$ cat src/rtl/wide_add_seq.sv
// Wide add/subtract sequencer: feeds one byte slice per cycle to an external
// 8-bit adder and assembles an NBYTES-wide result with carry-out and signed
// overflow, using valid/ready handshakes on both the operand and result sides.
module wide_add_seq #(
  parameter int NBYTES = 4
) (
  input  logic                  clk,
  input  logic                  rst_n,
  input  logic                  in_valid,
  output logic                  in_ready,
  input  logic [8*NBYTES-1:0]   in_a,
  input  logic [8*NBYTES-1:0]   in_b,
  input  logic                  in_cin,
  input  logic                  in_sub,
  output logic [7:0]            add_a,
  output logic [7:0]            add_b,
  output logic                  add_cin,
  input  logic [8:0]            add_sum,
  output logic                  out_valid,
  input  logic                  out_ready,
  output logic [8*NBYTES-1:0]   out_sum,
  output logic                  out_cout,
  output logic                  out_ovf,
  output logic                  busy
);

  localparam int W    = 8 * NBYTES;
  localparam int IDXW = $clog2(NBYTES);
  localparam logic [IDXW-1:0] LAST_IDX = IDXW'(NBYTES - 1);

  typedef enum logic [1:0] {
    IDLE = 2'd0,
    RUN  = 2'd1,
    DONE = 2'd2
  } state_t;

  state_t            r_state;
  state_t            w_next;
  logic [W-1:0]      r_a;
  logic [W-1:0]      r_b;
  logic              r_carry;
  logic [IDXW-1:0]   r_idx;
  logic [W-1:0]      r_res;
  logic [W-1:0]      r_sum;
  logic              r_cout;
  logic              r_ovf;
  logic              w_accept;
  logic              w_lastSlice;
  logic [W-1:0]      w_shA;
  logic [W-1:0]      w_shB;

  // Shift the current byte slice down to bit 0 so it can be picked off directly.
  assign w_shA = r_a >> {r_idx, 3'b000};
  assign w_shB = r_b >> {r_idx, 3'b000};

  assign out_sum  = r_sum;
  assign out_cout = r_cout;
  assign out_ovf  = r_ovf;

  // State register.
  always_ff @(posedge clk or negedge rst_n) begin
    if (!rst_n) r_state <= IDLE;
    else        r_state <= w_next;
  end

  // Next-state and handshake outputs; DONE can accept a new op in the same
  // cycle its result is taken, which keeps back-to-back ops bubble-free.
  always_comb begin
    w_next      = r_state;
    in_ready    = 1'b0;
    out_valid   = 1'b0;
    busy        = 1'b0;
    w_accept    = 1'b0;
    w_lastSlice = 1'b0;
    case (r_state)
      IDLE: begin
        in_ready = 1'b1;
        if (in_valid) begin
          w_accept = 1'b1;
          w_next   = RUN;
        end
      end
      RUN: begin
        busy = 1'b1;
        if (r_idx == LAST_IDX) begin
          w_lastSlice = 1'b1;
          w_next      = DONE;
        end
      end
      DONE: begin
        out_valid = 1'b1;
        in_ready  = out_ready;
        if (out_ready) begin
          if (in_valid) begin
            w_accept = 1'b1;
            w_next   = RUN;
          end else begin
            w_next = IDLE;
          end
        end
      end
      default: w_next = IDLE;
    endcase
  end

  // Drive the external adder only while slicing; it sees zeros otherwise.
  always_comb begin
    add_a   = 8'd0;
    add_b   = 8'd0;
    add_cin = 1'b0;
    if (r_state == RUN) begin
      add_a   = w_shA[7:0];
      add_b   = w_shB[7:0];
      add_cin = r_carry;
    end
  end

  // Operand latch, per-slice accumulation, and the result registers that are
  // loaded only on the final slice so they hold until the next op completes.
  always_ff @(posedge clk or negedge rst_n) begin
    if (!rst_n) begin
      r_a     <= '0;
      r_b     <= '0;
      r_carry <= 1'b0;
      r_idx   <= '0;
      r_res   <= '0;
      r_sum   <= '0;
      r_cout  <= 1'b0;
      r_ovf   <= 1'b0;
    end else begin
      if (w_accept) begin
        r_a     <= in_a;
        r_b     <= in_sub ? ~in_b : in_b;
        r_carry <= in_sub ? 1'b1 : in_cin;
        r_idx   <= '0;
      end else if (r_state == RUN) begin
        r_res[{r_idx, 3'b000} +: 8] <= add_sum[7:0];
        r_carry                     <= add_sum[8];
        if (!w_lastSlice) r_idx <= r_idx + 1'b1;
      end
      if (w_lastSlice) begin
        r_sum  <= {add_sum[7:0], r_res[W-9:0]};
        r_cout <= add_sum[8];
        r_ovf  <= (r_a[W-1] == r_b[W-1]) & (add_sum[7] != r_a[W-1]);
      end
    end
  end

endmodule

$ cat config.mk
export PLATFORM = ihp-sg13g2
export DESIGN_NAME = wide_add_seq
export DESIGN_NICKNAME = d
export VERILOG_FILES = /design/src/rtl/wide_add_seq.sv
export SDC_FILE = /design/constraint.sdc
export NUM_CORES = 1
export LEC_CHECK = 0
export ABC_AREA = 0
export BUFFER_PORTS_ARGS = -buffer_cell sg13g2_buf_2
export CAP_MARGIN = 20
export CORE_ASPECT_RATIO = 1.25
export CORE_MARGIN = 22
export CORE_UTILIZATION = 59
export DETAILED_ROUTE_END_ITERATION = 16
export GPL_TIMING_DRIVEN = 0
export HOLD_SLACK_MARGIN = 0.1
export MAX_ROUTING_LAYER = Metal4
export PLACE_DENSITY = 0.93
export SLEW_MARGIN = 30
export SYNTH_ARGS = -nofsm -noshare
export SYNTH_HDL_FRONTEND = slang
export SYNTH_SLANG_ARGS = --single-unit
$ cat constraint.sdc
create_clock -name clk -period 2.7 [get_ports clk]
set_input_delay 0.54 -clock clk [delete_from_list [all_inputs] [get_ports clk]]
set_output_delay 0.54 -clock clk [all_outputs]
set_load 0.005 [all_outputs]
==> results.json <==
{
  "status": "finished, violations left",
  "violations": "max-fanout violations",
  "most-common-layout-cells": "buf_2 (144), dfrbpq_1 (127), mux2_1 (124)",
  "start_util_pct": 59.74,
  "reg2regPathDepth": 8,
  "cp.required_ns": 2.16,
  "area_growth_pct": 28.69,
  "final_common_cell": "buf_2",
  "critPathMaxFanout": 8,
  "worstMarginPinSlew_ns": 0.4482,
  "finalHoldViolCount": 0,
  "nets": 667,
  "cellPowerDensity_nw_per_um2": 679.3,
  "viasPerCell": 6.387,
  "timing.rr.start": "r_state[1]$_DFFE_PN0P_",
  "fin_cells": 587,
  "antennaDiodeCount": 0,
  "cp.arrival_ns": 1.74,
  "fmax_mhz": 439.0,
  "grt_max_degree": 17,
  "crit_path_end_kind": "primary output",
  "min_period_over_period_pct": 84.36,
  "r2r_setup_slack_ns": 1.09,
  "yosysSeqAreaShare_pct": 59.58,
  "cts_resized": 0,
  "crit_top_cell": "buf_2",
  "wirelength_um": 23260,
  "avgRoutedWirePerCell_um": 39.63,
  "fillers": 597,
  "synth_compound_area_share_pct": 0.3997,
  "clockRootBuffer": "buf_8",
  "postRouteAntennaNets": 0,
  "cts-hold-fix-buffers": 0,
  "stdcell_area_um2": 13440,
  "drv_cap": 0,
  "clk_latency_ns": 0.36,
  "die_w_um": 163.0,
  "ir_drop_v": 0.007215,
  "drive_gt1_share_pct": 35.60,
  "grt_use_total_pct": 14.14,
  "synth_comb_area_leader": "multiplexers",
  "relSlewSlack_pct": 82.12,
  "die_area_um2": 31410,
  "crit_slowest_cell": "buf_1",
  "cts_tree": "done",
  "critPathMaxStageDelay_ns": 0.26,
  "clk_pin_slew_ns": 0.02,
  "ys_ff_latch": 127,
  "grt_pass1_vias": 4197,
  "synth_xor_area_share_pct": 4.448,
  "critical_path_class": "register to primary output",
  "period_needed_ns": 2.278,
  "syn-mean-instance-area_um2": 28.61,
  "syn_nets": 444,
  "drv_fanout": 1,
  "place.port_buffers": 131,
  "fp.dieH_um": 192.7,
  "rows": 39,
  "hp-class": "register to register",
  "hold_end": "out_sum[20]$_DFFE_PN0P_",
  "taps": 0,
  "regArea_um2": 6222,
  "setup_tns_ns": 0,
  "multi_input_area_um2": 3674,
  "power_leakage_nw": 397.6,
  "grt_setup_unrepaired": "false",
  "critPathBufInv": 5,
  "yosys_warnings": 1,
  "vias": 3749,
  "critical-path-top-delay-family": "buffers and inverters",
  "cts_setup_buffers": 0,
  "grt_overflow": 0,
  "place_area_um2": 11930,
  "cts_sinks": 127,
  "hp-start": "out_sum[20]$_DFFE_PN0P_",
  "grt_pass1_wl_um": 34170,
  "core_area_um2": 17480,
  "synth_area_um2": 10440,
  "cts_buffer_depth": 3,
  "worstSetupStartpointType": "register",
  "synthesis.instances": 365,
  "synth.area.mux_share_pct": 27.38,
  "setup_viol": 0,
  "min_path_cells": 1,
  "numCtsBuffers": 49,
  "worstPathCellList": "buf_2, buf_1, buf_2, buf_1, mux4_1, and2_1, buf_2",
  "grt_antenna_before_repair": 0,
  "drtPass1Iterations": 4,
  "gp_congestion": 0.7166,
  "finClkSkew_ns": 0.003460,
  "synthSimpleGateAreaFrac_pct": 2.954,
  "slew_violations": 0,
  "reg2reg_to": "r_b[29]$_DFFE_PN0P_",
  "yosysUniqueCellTypes": 23,
  "io_pins": 133,
  "post-place-cells": 537,
  "htreeDepth": 5,
  "drt_iter0_drc": 209,
  "drc": 0,
  "hpwl_um": 16820
}
[worst register-to-register path: cells and delay by family, from the launching register on]
family	cells	stage delay, ns
flops	1	0.18
mux	1	0.23
simple gates	2	0.18
buf+inv	5	0.89
[sequential cells by signal, indices dropped and copies added, names as in the netlist]
signal and flops:
r_state 2, r_idx 2, out_sum 32, r_a 32, r_b 32, r_res 24
out_ovf 1, r_carry 1, out_cout 1
[power breakdown]
part           switching [mW]  internal, mW
sequential              0.373          3.86
clock                   0.713          1.75
combinational           0.893          1.53
[through the flow]
| step | worst slack [ns] | hold WS, ns | utilization [%] | total power, mW |
|---|---|---|---|---|
| 2_1_floorplan | 1.385 | 0.2985 | - | 5.720 |
| 3_3_place_gp | 0.4390 | 0.3047 | 66.54 | 6.442 |
| 3_5_place_dp | 0.7177 | 0.3081 | 68.24 | 6.622 |
| 4_1_cts | 0.4280 | 0.3155 | 76.88 | 9.161 |
| 5_1_grt | 0.3324 | 0.3214 | 76.88 | 9.457 |
| 6_report | 0.4223 | 0.3142 | 76.88 | 9.128 |
[routing by layer]
layer	vias up	wire [um]	global-route usage (%)
Metal4	0	387	0.1906
Metal3	71	10090	15.49
Metal1	1867	-	-
Metal2	1811	12790	26.30
Metal5	-	0	-
[cells in the mapped netlist, drive strengths merged]
library cell,number,area share (%)
mux4,16,5.8
dfrbpq,127,60
xor2,32,4.4
or2,2,0.17
and2,17,1.5
buf,26,5.0
a21oi,2,0.17
and3,1,0.12
o21ai,1,0.087
mux2,124,22
a221oi,1,0.14
nor3,3,0.26
nand3b,1,0.12
nand2b,4,0.40
nand3,1,0.087
nor2b,2,0.17
nor2,2,0.14
inv,3,0.21
[cell families after synthesis]
family / after synthesis
flip-flops: 127
multiplexers: 140
XOR/XNOR: 32
AO/OA/AOI/OAI: 4
AND/OR/NAND/NOR: 33
buffers and inverters: 29
[area by class of cell]
| class | count | area share, % |
|---|---|---|
| buffer | 26 | 3.902 |
| inverter | 3 | 0.1620 |
| multi-input combinational | 209 | 27.34 |
| sequential | 127 | 46.30 |
| timing repair buffer | 172 | 11.06 |
| clock buffer | 49 | 11.19 |
| clock inverter | 1 | 0.04051 |
[worst max path at each step]
stage                    startpoint                       to  slack, ns  depth (start not counted)
2_1_floorplan  r_idx[1]$_DFFE_PN0P_                 add_a[0]       1.38                          4
4_1_cts        r_idx[0]$_DFFE_PN0P_                 add_b[6]       0.43                          7
5_1_grt        r_idx[0]$_DFFE_PN0P_                 add_b[6]       0.33                          7
3_5_place_dp               in_valid      r_b[29]$_DFFE_PN0P_       0.72                          9
6_report       r_idx[0]$_DFFE_PN0P_                 add_b[6]       0.42                          7
3_3_place_gp                  rst_n  out_sum[16]$_DFFE_PN0P_       0.44                          1
No activity file was read; power rests on OpenSTA's default activity.
